`src/rtl/fph_pkg.sv`:
```
// Shared types and constants for the four-phase bundled-data receiver.
package fph_pkg;

    typedef enum logic {
        IDLE = 1'b0,
        ACKH = 1'b1
    } rx_state_t;

    localparam int FPH_MIN_SYNC = 2;
    localparam int FPH_CNT_W    = 16;

    // The output buffer can take a new word if it is empty or is being drained on this edge.
    function automatic logic buf_free(input logic valid, input logic ready);
        return !valid || ready;
    endfunction

endpackage

```
`src/rtl/four_phase_rx_sync.sv`:
```
// Single-bit flop-chain synchroniser; every stage resets asynchronously to 0.
module bit_synchronizer #(
    parameter int STAGES = 2
) (
    input  logic clk,
    input  logic reset_n,
    input  logic i_d,
    output logic o_q
);

    logic [STAGES-1:0] r_sync;

    generate
        for (genvar gi = 0; gi < STAGES; gi++) begin : g_stage
            logic w_stage_in;
            if (gi == 0) begin : g_first
                assign w_stage_in = i_d;
            end else begin : g_rest
                assign w_stage_in = r_sync[gi-1];
            end

            always_ff @(posedge clk or negedge reset_n) begin
                if (!reset_n) begin
                    r_sync[gi] <= 1'b0;
                end else begin
                    r_sync[gi] <= w_stage_in;
                end
            end
        end
    endgenerate

    assign o_q = r_sync[STAGES-1];

endmodule

```
`src/rtl/four_phase_rx.sv`:
```
// Receive half of a four-phase req/ack bundled-data link: synchronises req, captures the
// bundled word into a one-entry buffer, returns ack and offers the word as a valid/ready stream.
module four_phase_rx
    import fph_pkg::*;
#(
    parameter int N           = 8,
    parameter int SYNC_STAGES = 2
) (
    input  logic                 clk,
    input  logic                 reset_n,
    input  logic                 reqAsync,
    input  logic [N-1:0]         dataAsync,
    output logic                 ack,
    output logic                 validOut,
    output logic [N-1:0]         dataOut,
    input  logic                 readyIn,
    output logic [FPH_CNT_W-1:0] xferCount
);

    generate
        if (SYNC_STAGES < FPH_MIN_SYNC) begin : g_sync_check
            $error("four_phase_rx: SYNC_STAGES must be at least FPH_MIN_SYNC");
        end
    endgenerate

    logic                 w_req_s;
    rx_state_t            r_state;
    rx_state_t            w_state_next;
    logic                 r_ack;
    logic                 w_ack_next;
    logic                 r_valid;
    logic                 w_valid_next;
    logic [N-1:0]         r_data;
    logic [N-1:0]         w_data_next;
    logic [FPH_CNT_W-1:0] r_count;
    logic [FPH_CNT_W-1:0] w_count_next;
    logic                 w_buf_free;
    logic                 w_capture;
    logic                 w_accept;

    // dataAsync is deliberately not synchronised: it is stable while reqS is high.
    bit_synchronizer #(
        .STAGES (SYNC_STAGES)
    ) u_req_sync (
        .clk     (clk),
        .reset_n (reset_n),
        .i_d     (reqAsync),
        .o_q     (w_req_s)
    );

    always_comb begin
        w_state_next = r_state;
        w_ack_next   = r_ack;
        w_capture    = 1'b0;
        w_accept     = r_valid && readyIn;
        w_buf_free   = buf_free(r_valid, readyIn);

        case (r_state)
            IDLE: begin
                // Holding ack low while the buffer is full is the backpressure path to the sender.
                if (w_req_s && w_buf_free) begin
                    w_capture    = 1'b1;
                    w_ack_next   = 1'b1;
                    w_state_next = ACKH;
                end
            end
            ACKH: begin
                if (!w_req_s) begin
                    w_ack_next   = 1'b0;
                    w_state_next = IDLE;
                end
            end
        endcase

        w_data_next  = w_capture ? dataAsync : r_data;
        w_valid_next = w_capture ? 1'b1 : (w_accept ? 1'b0 : r_valid);
        w_count_next = w_accept ? r_count + 1'b1 : r_count;
    end

    always_ff @(posedge clk or negedge reset_n) begin
        if (!reset_n) begin
            r_state <= IDLE;
            r_ack   <= 1'b0;
            r_valid <= 1'b0;
            r_data  <= '0;
            r_count <= '0;
        end else begin
            r_state <= w_state_next;
            r_ack   <= w_ack_next;
            r_valid <= w_valid_next;
            r_data  <= w_data_next;
            r_count <= w_count_next;
        end
    end

    assign ack       = r_ack;
    assign validOut  = r_valid;
    assign dataOut   = r_data;
    assign xferCount = r_count;

endmodule
```
`config.mk`:
```
export PLATFORM = ihp-sg13g2
export DESIGN_NAME = four_phase_rx
export DESIGN_NICKNAME = d
export VERILOG_FILES = /design/src/rtl/fph_pkg.sv /design/src/rtl/four_phase_rx_sync.sv /design/src/rtl/four_phase_rx.sv
export SDC_FILE = /design/constraint.sdc
export NUM_CORES = 1
export LEC_CHECK = 0
export BUFFER_PORTS_ARGS = -buffer_cell sg13g2_buf_1
export CAP_MARGIN = 10
export CORE_MARGIN = 22
export CORE_UTILIZATION = 45
export CTS_CLUSTER_DIAMETER = 100
export CTS_CLUSTER_SIZE = 6
export DETAILED_ROUTE_END_ITERATION = 12
export PLACE_DENSITY = 0.79
export RECOVER_POWER = 100
export SLEW_MARGIN = 5
export SYNTH_ARGS = -nofsm -noshare
export SYNTH_HDL_FRONTEND = slang
export SYNTH_SLANG_ARGS = --single-unit
```
`constraint.sdc`:
```
create_clock -name clk -period 3 [get_ports clk]
set_input_delay 0.3 -clock clk [delete_from_list [all_inputs] [get_ports clk]]
set_output_delay 0.3 -clock clk [all_outputs]
set_load 0.05 [all_outputs]
```
==> flow_metrics.py, run 1 <==
metrics = {
    "status": {
        "status": "complete, no violations",
    },
    "yosys": {
        "syn_inst": 84,
        "synth-seq-cells": 29,
        "yosysSeqAreaShare_pct": 68.27,
        "ys_warn_count": 1,
        "synth_top_area_cell": "dfrbpq_1",
        "syn_area_per_cell_um2": 24.78,
        "synth_top_area_share_pct": 68.27,
        "synth_top_cells_by_area": "dfrbpq_1 68%, xnor2_1 7.7%, mux2_1 7.0%",
        "synth_nets": 96,
        "syn_area_um2": 2081,
        "ys_types": 16,
    },
    "global_routing": {
        "grt_pass1_vias": 853,
        "grt_use_total_pct": 4.593,
        "antenna_found_initial": 0,
        "grt-ovfl-total": 0,
        "grt_pass1_wl_mm": 5.983,
        "grt_start_max_net_pins": 9,
    },
    "drt": {
        "drtIter0Drc": 28,
        "vias": 768,
        "drc": 0,
        "drt-total-wl_mm": 3.621,
        "routedWlPerCell_um": 26.63,
        "dr.pass1.iters": 3,
        "vias_per_cell": 5.647,
        "antenna_left": 0,
    },
    "clock_tree": {
        "clock-root-buffer": "buf_2",
        "postCtsHoldBufs": 0,
        "cts_setup_buffers": 0,
        "htreeDepth": 3,
        "cts_resized": 0,
        "cts_inserted_buffers": 9,
        "clk_latency_ps": 220,
        "clockBufferDepth": 2,
        "cts_tree": "done",
        "clk_pin_slew_ps": 50,
        "clkSinkCount": 29,
    },
    "run": {
        "maxCapViolCount": 0,
    },
    "place": {
        "gp_congestion": 0.5399,
        "dpl_cell_area_um2": 2371,
        "dp.cells": 124,
        "dp_hpwl_mm": 2.836,
        "pre_cts_ws_ps": 1599,
        "port_buffers": 37,
    },
    "power_and_ir_drop": {
        "ir_drop_mv": 2.144,
        "power.density_nw_per_um2": 393.0,
        "leakage_nw": 128.2,
    },
    "setup_path": {
        "critPathKind": "flop to flop",
        "crit_path_start": "validOut$_DFFE_PN0P_",
        "timing.rr.end": "xferCount[15]$_DFFE_PN0P_",
        "startpoint_type": "flop",
        "critPathRequiredTime_ps": 3100,
        "endpoint": "xferCount[15]$_DFFE_PN0P_",
        "reg2reg_from": "validOut$_DFFE_PN0P_",
        "critPathCaptureType": "flop",
        "worst_ep_arrival_time_ps": 1470,
        "critPathMaxFanout": 6,
        "worst-r2r-setup-slack_ps": 1630,
        "reg2regPathDepth": 4,
    },
    "sta": {
        "worst_slew_pin_slew_ps": 354.3,
        "max_freq_mhz": 731.6,
        "hold_violations": 0,
        "finalClockSkew_ps": 9.133,
        "fin_crit_sh_pct": 45.56,
        "setup_viol": 0,
        "post-route-min-period_ps": 1367,
        "slew_headroom_pct": 85.87,
        "fanout_violations": 0,
        "grt_setup_unrepaired": "false",
        "drv_slew": 0,
        "setup_slack_ps": 1633,
        "tns_ps": 0,
    },
    "layout": {
        "utilization_pct": 56.53,
        "num_antenna_cells": 0,
        "final_common_cell": "buf_1",
        "fillCellCount": 238,
        "stdcell_count": 136,
        "layout-drive-gt1-share_pct": 6.618,
        "syn2layout_area_growth_pct": 18.13,
        "layout_common_cells": "41 x buf_1, 29 x dfrbpq_1, 11 x xnor2_1, 9 x buf_2, 8 x mux2_1",
        "stdcell_area_um2": 2459,
        "final_nets": 147,
    },
    "floorplan": {
        "die_area_um2": 12550,
        "io_pins": 38,
        "coreArea_um2": 4349,
        "taps": 0,
        "die_x_um": 112.0,
        "rows": 17,
        "dieHeight_um": 112.0,
        "start_util_pct": 47.85,
    },
    "min_path": {
        "holdPathStages": 1,
        "hold_class": "input pin to flop",
    },
}
per-stage QoR:
step	power, mW	hold WS (ps)
global route	1.008	125.4
CTS	0.9774	137.7
detailed placement	0.8305	185.5
finish	0.9661	154.8
floorplan	0.7718	183.6
global placement	0.8256	185.0
power by group:
group,internal (mW),switching [mW]
sequential,0.599,0.0332
clock,0.0616,0.0833
combinational,0.0504,0.139
worst max-delay path, stage by stage (launching register included):
cell and delay, ps:
dfrbpq_1 230, nand4_1 320, nor4_1 390, nand4_1 200
xnor2_1 110
cell type report:
class                      instances  area [um2]  share of cell area, %
sequential                        29        1421                  57.79
multi-input combinational         52       631.4                  25.68
timing repair buffer              41       297.6                  12.10
clock buffer                       9       81.65                  3.321
clock inverter                     3       16.33                 0.6642
inverter                           2       10.89                 0.4428
registers in the layout, summed over array words and instances, names as in the netlist:
register	count
ack	1
dataOut	8
r_state	1
u_req_sync.g_stage.w_stage_in	1
u_req_sync.o_q	1
validOut	1
xferCount	16
synth_stat cells:
cell,number
o21ai_1,1
nand4_1,6
buf_1,1
a21o_1,1
xnor2_1,11
nand2b_1,3
nor2_1,3
nor4_2,1
nor3_1,1
nand3_1,5
xor2_1,5
nor2b_1,1
nand2_1,6
mux2_1,8
inv_1,2
dfrbpq_1,29
per-layer routing:
layer	wire length, um	vias to the layer above	global-route usage [%]
Metal5	0	-	0
Metal4	26	0	0
Metal3	1817	10	8.017
Metal2	1777	347	10.66
Metal1	-	411	-
how the worst min path moves through the flow:
stage | from | to | slack (ps)
after floorplan | u_req_sync.g_stage[1].w_stage_in$_DFF_PN0_ | u_req_sync.o_q$_DFF_PN0_ | 180
after global placement | u_req_sync.g_stage[1].w_stage_in$_DFF_PN0_ | u_req_sync.o_q$_DFF_PN0_ | 190
after detailed placement | u_req_sync.g_stage[1].w_stage_in$_DFF_PN0_ | u_req_sync.o_q$_DFF_PN0_ | 190
after CTS | reqAsync | u_req_sync.g_stage[1].w_stage_in$_DFF_PN0_ | 140
after global routing | reqAsync | u_req_sync.g_stage[1].w_stage_in$_DFF_PN0_ | 130
final | reqAsync | u_req_sync.g_stage[1].w_stage_in$_DFF_PN0_ | 150
kinds of logic after synthesis:
| logic type | synth area share [%] |
|---|---|
| compound gates | 1.046 |
| xor+xnor | 11.16 |
| buf+inv | 0.8718 |
| flops | 68.27 |
| mux | 6.975 |
| simple gates | 11.68 |
(Power assumes the default switching activity.)
==> inputs of run 2 (changes only) <==
==> constraint.sdc (replaced) <==
create_clock -name clk -period 1.4 [get_ports clk]
set_input_delay 0.14 -clock clk [delete_from_list [all_inputs] [get_ports clk]]
set_output_delay 0.14 -clock clk [all_outputs]
set_load 0.05 [all_outputs]
==> flow_metrics.py, run 2 (same netlist as run 1, synthesis figures left out) <==
metrics = {
    "global_routing": {
        "grt_start_max_net_pins": 9,
        "grt_use_total_pct": 4.236,
        "grt_pass1_wl_mm": 5.587,
        "grt-ovfl-total": 0,
        "grt_pass1_vias": 835,
        "antenna_found_initial": 0,
    },
    "setup_path": {
        "startpoint_type": "flop",
        "reg2reg_from": "validOut$_DFFE_PN0P_",
        "critPathKind": "flop to flop",
        "critPathMaxFanout": 5,
        "critPathCaptureType": "flop",
        "endpoint": "xferCount[15]$_DFFE_PN0P_",
        "worst-r2r-setup-slack_ps": 190,
        "critPathRequiredTime_ps": 1500,
        "timing.rr.end": "xferCount[15]$_DFFE_PN0P_",
        "worst_ep_arrival_time_ps": 1310,
        "reg2regPathDepth": 4,
        "crit_path_start": "validOut$_DFFE_PN0P_",
    },
    "sta": {
        "max_freq_mhz": 825.9,
        "post-route-min-period_ps": 1211,
        "fanout_violations": 0,
        "fin_crit_sh_pct": 86.49,
        "hold_violations": 0,
        "worst_slew_pin_slew_ps": 382.8,
        "finalClockSkew_ps": 4.122,
        "hold_ws_ps": 113.3,
        "slew_headroom_pct": 84.73,
        "grt_setup_unrepaired": "false",
        "setup_viol": 0,
        "tns_ps": 0,
        "drv_slew": 0,
    },
    "layout": {
        "syn2layout_area_growth_pct": 19.96,
        "layout_common_cells": "44 x buf_1, 29 x dfrbpq_1, 11 x xnor2_1, 9 x buf_2, 8 x mux2_1",
        "final_common_cell": "buf_1",
        "layout-drive-gt1-share_pct": 6.429,
        "num_antenna_cells": 0,
        "fillCellCount": 239,
        "final_nets": 151,
        "largest_reg_flops": 16,
    },
    "min_path": {
        "holdPathStages": 2,
        "hold_class": "input pin to flop",
    },
    "place": {
        "dp_hpwl_mm": 2.928,
        "gp_congestion": 0.5387,
        "port_buffers": 37,
    },
    "power_and_ir_drop": {
        "leakage_nw": 126.9,
        "power.density_nw_per_um2": 827.9,
        "p_total_mw": 2.067,
        "ir_drop_mv": 4.601,
    },
    "drt": {
        "drc": 0,
        "vias_per_cell": 5.321,
        "routedWlPerCell_um": 25.05,
        "vias": 745,
        "drt-total-wl_mm": 3.507,
        "dr.pass1.iters": 4,
        "antenna_left": 0,
        "drtIter0Drc": 24,
    },
    "clock_tree": {
        "clk_pin_slew_ps": 50,
        "htreeDepth": 3,
        "clkSinkCount": 29,
        "cts_setup_buffers": 0,
        "cts_inserted_buffers": 9,
        "clock-root-buffer": "buf_2",
        "clk_latency_ps": 220,
        "clockBufferDepth": 2,
        "cts_resized": 0,
        "postCtsHoldBufs": 1,
        "cts_tree": "done",
    },
    "floorplan": {
        "io_pins": 38,
        "die_x_um": 112.0,
        "rows": 17,
        "start_util_pct": 47.85,
        "die_area_um2": 12550,
        "dieHeight_um": 112.0,
        "taps": 0,
        "coreArea_um2": 4349,
    },
    "status": {
        "status": "complete, no violations",
    },
    "run": {
        "maxCapViolCount": 0,
    },
}
run 2: per-layer routing:
layer / track usage [%] / vias up / routed length, um
Metal1: - / 418 / -
Metal2: 9.660 / 327 / 1656
Metal3: 7.525 / 0 / 1850
Metal4: 0 / 0 / 0
Metal5: 0 / - / 0
run 2: cell type report:
class	instances	area (um2)	share of cell area [%]
inverter	2	10.89	0.4360
timing repair buffer	45	335.7	13.44
sequential	29	1421	56.90
clock inverter	3	16.33	0.6541
multi-input combinational	52	631.4	25.29
clock buffer	9	81.65	3.270
run 2: power breakdown:
group	switching, mW	total [mW]	internal [mW]
combinational	0.295	0.407	0.111
sequential	0.0695	1.35	1.28
clock	0.176	0.308	0.132
total	0.540	2.07	1.53
run 2: worst min path at each step:
stage                                                           from                                         end
after floorplan                                             reqAsync  u_req_sync.g_stage[1].w_stage_in$_DFF_PN0_
after global routing                                    dataAsync[2]                      dataOut[2]$_DFFE_PN0P_
after detailed placement  u_req_sync.g_stage[1].w_stage_in$_DFF_PN0_                    u_req_sync.o_q$_DFF_PN0_
after CTS                                               dataAsync[6]                      dataOut[6]$_DFFE_PN0P_
after global placement    u_req_sync.g_stage[1].w_stage_in$_DFF_PN0_                    u_req_sync.o_q$_DFF_PN0_
final                                                   dataAsync[3]                      dataOut[3]$_DFFE_PN0P_
run 2: metrics by stage:
stage	util [%]	instance area (um2)	setup WS, ps	cells
finish	57.41	2497	189.2	140
global route	57.41	2497	84.12	140
CTS	57.66	2508	234.4	140
detailed placement	55.03	2393	234.4	127
global placement	55.03	2393	291.1	127
floorplan	-	2081	81.70	84
run 2: worst max-delay path, cell delays in order (launching register included):
cell	delay [ps]
dfrbpq_1	220
nand4_1	170
nor4_1	380
nand4_1	210
xnor2_1	120
==> inputs of run 3 (changes only) <==
--- a/config.mk
+++ b/config.mk
@@ -5,7 +5,7 @@
 export SDC_FILE = /design/constraint.sdc
 export NUM_CORES = 1
 export LEC_CHECK = 0
-export BUFFER_PORTS_ARGS = -buffer_cell sg13g2_buf_1
+export BUFFER_PORTS_ARGS = -buffer_cell sg13g2_buf_2
 export CAP_MARGIN = 10
 export CORE_MARGIN = 22
 export CORE_UTILIZATION = 45
==> flow_metrics.py, run 3 (same netlist as run 1, synthesis figures left out) <==
metrics = {
    "status": {
        "status": "complete, no violations",
    },
    "global_routing": {
        "grt_pass1_wl_mm": 5.810,
        "grt_pass1_vias": 870,
        "grt_start_max_net_pins": 9,
        "grt-ovfl-total": 0,
        "grt_use_total_pct": 4.494,
        "antenna_found_initial": 0,
    },
    "layout": {
        "final_nets": 149,
        "fillCellCount": 238,
        "num_antenna_cells": 0,
        "largest_reg_flops": 16,
        "layout-drive-gt1-share_pct": 13.77,
        "layout_common_cells": "32 x buf_1, 29 x dfrbpq_1, 19 x buf_2, 11 x xnor2_1, 8 x mux2_1",
        "regArea_um2": 1421,
        "multi_input_area_um2": 631.4,
        "final_common_cell": "buf_1",
        "stdcell_area_um2": 2500,
        "syn2layout_area_growth_pct": 20.14,
    },
    "drt": {
        "wl_metal2_mm": 1.717,
        "drc": 0,
        "routedWlPerCell_um": 26.30,
        "vias": 777,
        "wl_metal4_um": 4,
        "antenna_left": 0,
        "drt-total-wl_mm": 3.629,
        "drtIter0Drc": 67,
        "vias_per_cell": 5.630,
        "dr.pass1.iters": 2,
        "metal3_length_mm": 1.908,
    },
    "clock_tree": {
        "cts_inserted_buffers": 9,
        "clk_latency_ps": 230,
        "cts_setup_buffers": 0,
        "clock-root-buffer": "buf_2",
        "htreeDepth": 3,
        "clk_pin_slew_ps": 50,
        "clkSinkCount": 29,
        "postCtsHoldBufs": 1,
        "cts_tree": "done",
        "cts_resized": 0,
        "clockBufferDepth": 2,
    },
    "setup_path": {
        "worst_ep_arrival_time_ps": 1340,
        "critPathRequiredTime_ps": 1510,
        "critPathCaptureType": "flop",
        "startpoint_type": "flop",
        "critPathMaxFanout": 6,
        "critPathKind": "flop to flop",
    },
    "floorplan": {
        "die_area_um2": 12550,
        "start_util_pct": 47.85,
        "dieHeight_um": 112.0,
        "io_pins": 38,
        "coreArea_um2": 4349,
        "rows": 17,
        "taps": 0,
        "die_x_um": 112.0,
    },
    "power_and_ir_drop": {
        "power.density_nw_per_um2": 835.6,
        "intPower_mw": 1.527,
        "power_frac_clock_pct": 15.6,
        "combPwrFrac_pct": 19.6,
        "netSwitchingFraction_pct": 26.89,
        "ir_drop_mv": 5.922,
        "leakage_nw": 127.0,
        "seqPwrFrac_pct": 64.8,
        "p_sw_mw": 0.5618,
    },
    "sta": {
        "hold_violations": 0,
        "fin_crit_sh_pct": 87.79,
        "grt_setup_unrepaired": "false",
        "fanout_violations": 0,
        "slew_headroom_pct": 83.29,
        "worst_slew_pin_slew_ps": 419.1,
        "tns_ps": 0,
        "max_freq_mhz": 813.6,
        "post-route-min-period_ps": 1229,
        "setup_viol": 0,
        "drv_slew": 0,
        "finalClockSkew_ps": 7.333,
    },
    "run": {
        "maxCapViolCount": 0,
    },
    "place": {
        "dp_hpwl_mm": 2.781,
        "port_buffers": 37,
        "dpl_cell_area_um2": 2446,
        "gp_congestion": 0.5345,
    },
    "min_path": {
        "hold_class": "input pin to flop",
    },
}
==> run 3: cell count changes in the layout (fill, tap and decap cells not counted), sizes merged <==
cell / delta
buf: -2
==> run 3: final cells by class <==
class	instances	area share, %
timing repair buffer	43	13.57
sequential	29	56.82
clock buffer	9	3.266
multi-input combinational	52	25.25
inverter	2	0.4354
clock inverter	3	0.6531
==> run 3: worst paths after layout <==
kind / from / end / slack [ps] / cells after the start
max in group asynchronous: reset_n / dataOut[1]$_DFFE_PN0P_ / 880 / 2
worst min-delay path: dataAsync[4] / dataOut[4]$_DFFE_PN0P_ / 100 / 2
min in group asynchronous: reset_n / xferCount[6]$_DFFE_PN0P_ / 220 / 1
worst max register to register: xferCount[6]$_DFFE_PN0P_ / xferCount[15]$_DFFE_PN0P_ / 170 / 4
worst min register to register: u_req_sync.g_stage[1].w_stage_in$_DFF_PN0_ / u_req_sync.o_q$_DFF_PN0_ / 200 / 0
worst max-delay path: xferCount[6]$_DFFE_PN0P_ / xferCount[15]$_DFFE_PN0P_ / 170 / 4
==> run 3: power by group through the flow <==
stage,clock network (mW),logic (mW),registers [mW]
6_report,0.326,0.410,1.35
5_1_grt,0.372,0.436,1.36
4_1_cts,0.334,0.447,1.35
3_5_place_dp,0,0.441,1.37
3_3_place_gp,0,0.440,1.36
2_1_floorplan,0,0.0879,1.57
==> run 3: critical path: stages (launching register included) <==
cell and delay [ps]:
dfrbpq_1 260, nand4_1 150, nor4_1 380, nand4_1 210, xnor2_1 120
==> run 3: metal layers <==
layer / up-vias / global-route usage (%) / share of wire [%]
Metal2: 358 / 10.47 / 47
Metal4: 0 / 0 / 0.11
Metal3: 2 / 7.815 / 53
Metal5: - / 0 / 0
Metal1: 417 / - / -
==> run 3: metrics by stage <==
step	power (mW)	utilization, %	setup WS (ps)	hold slack, ps	instances
floorplan	1.654	-	81.70	172.2	84
global placement	1.803	56.24	306.3	186.9	125
finish	2.089	57.49	170.9	100.0	138
CTS	2.135	58.87	240.2	89.76	138
detailed placement	1.811	56.24	251.5	187.6	125
global route	2.174	57.49	98.25	75.60	138
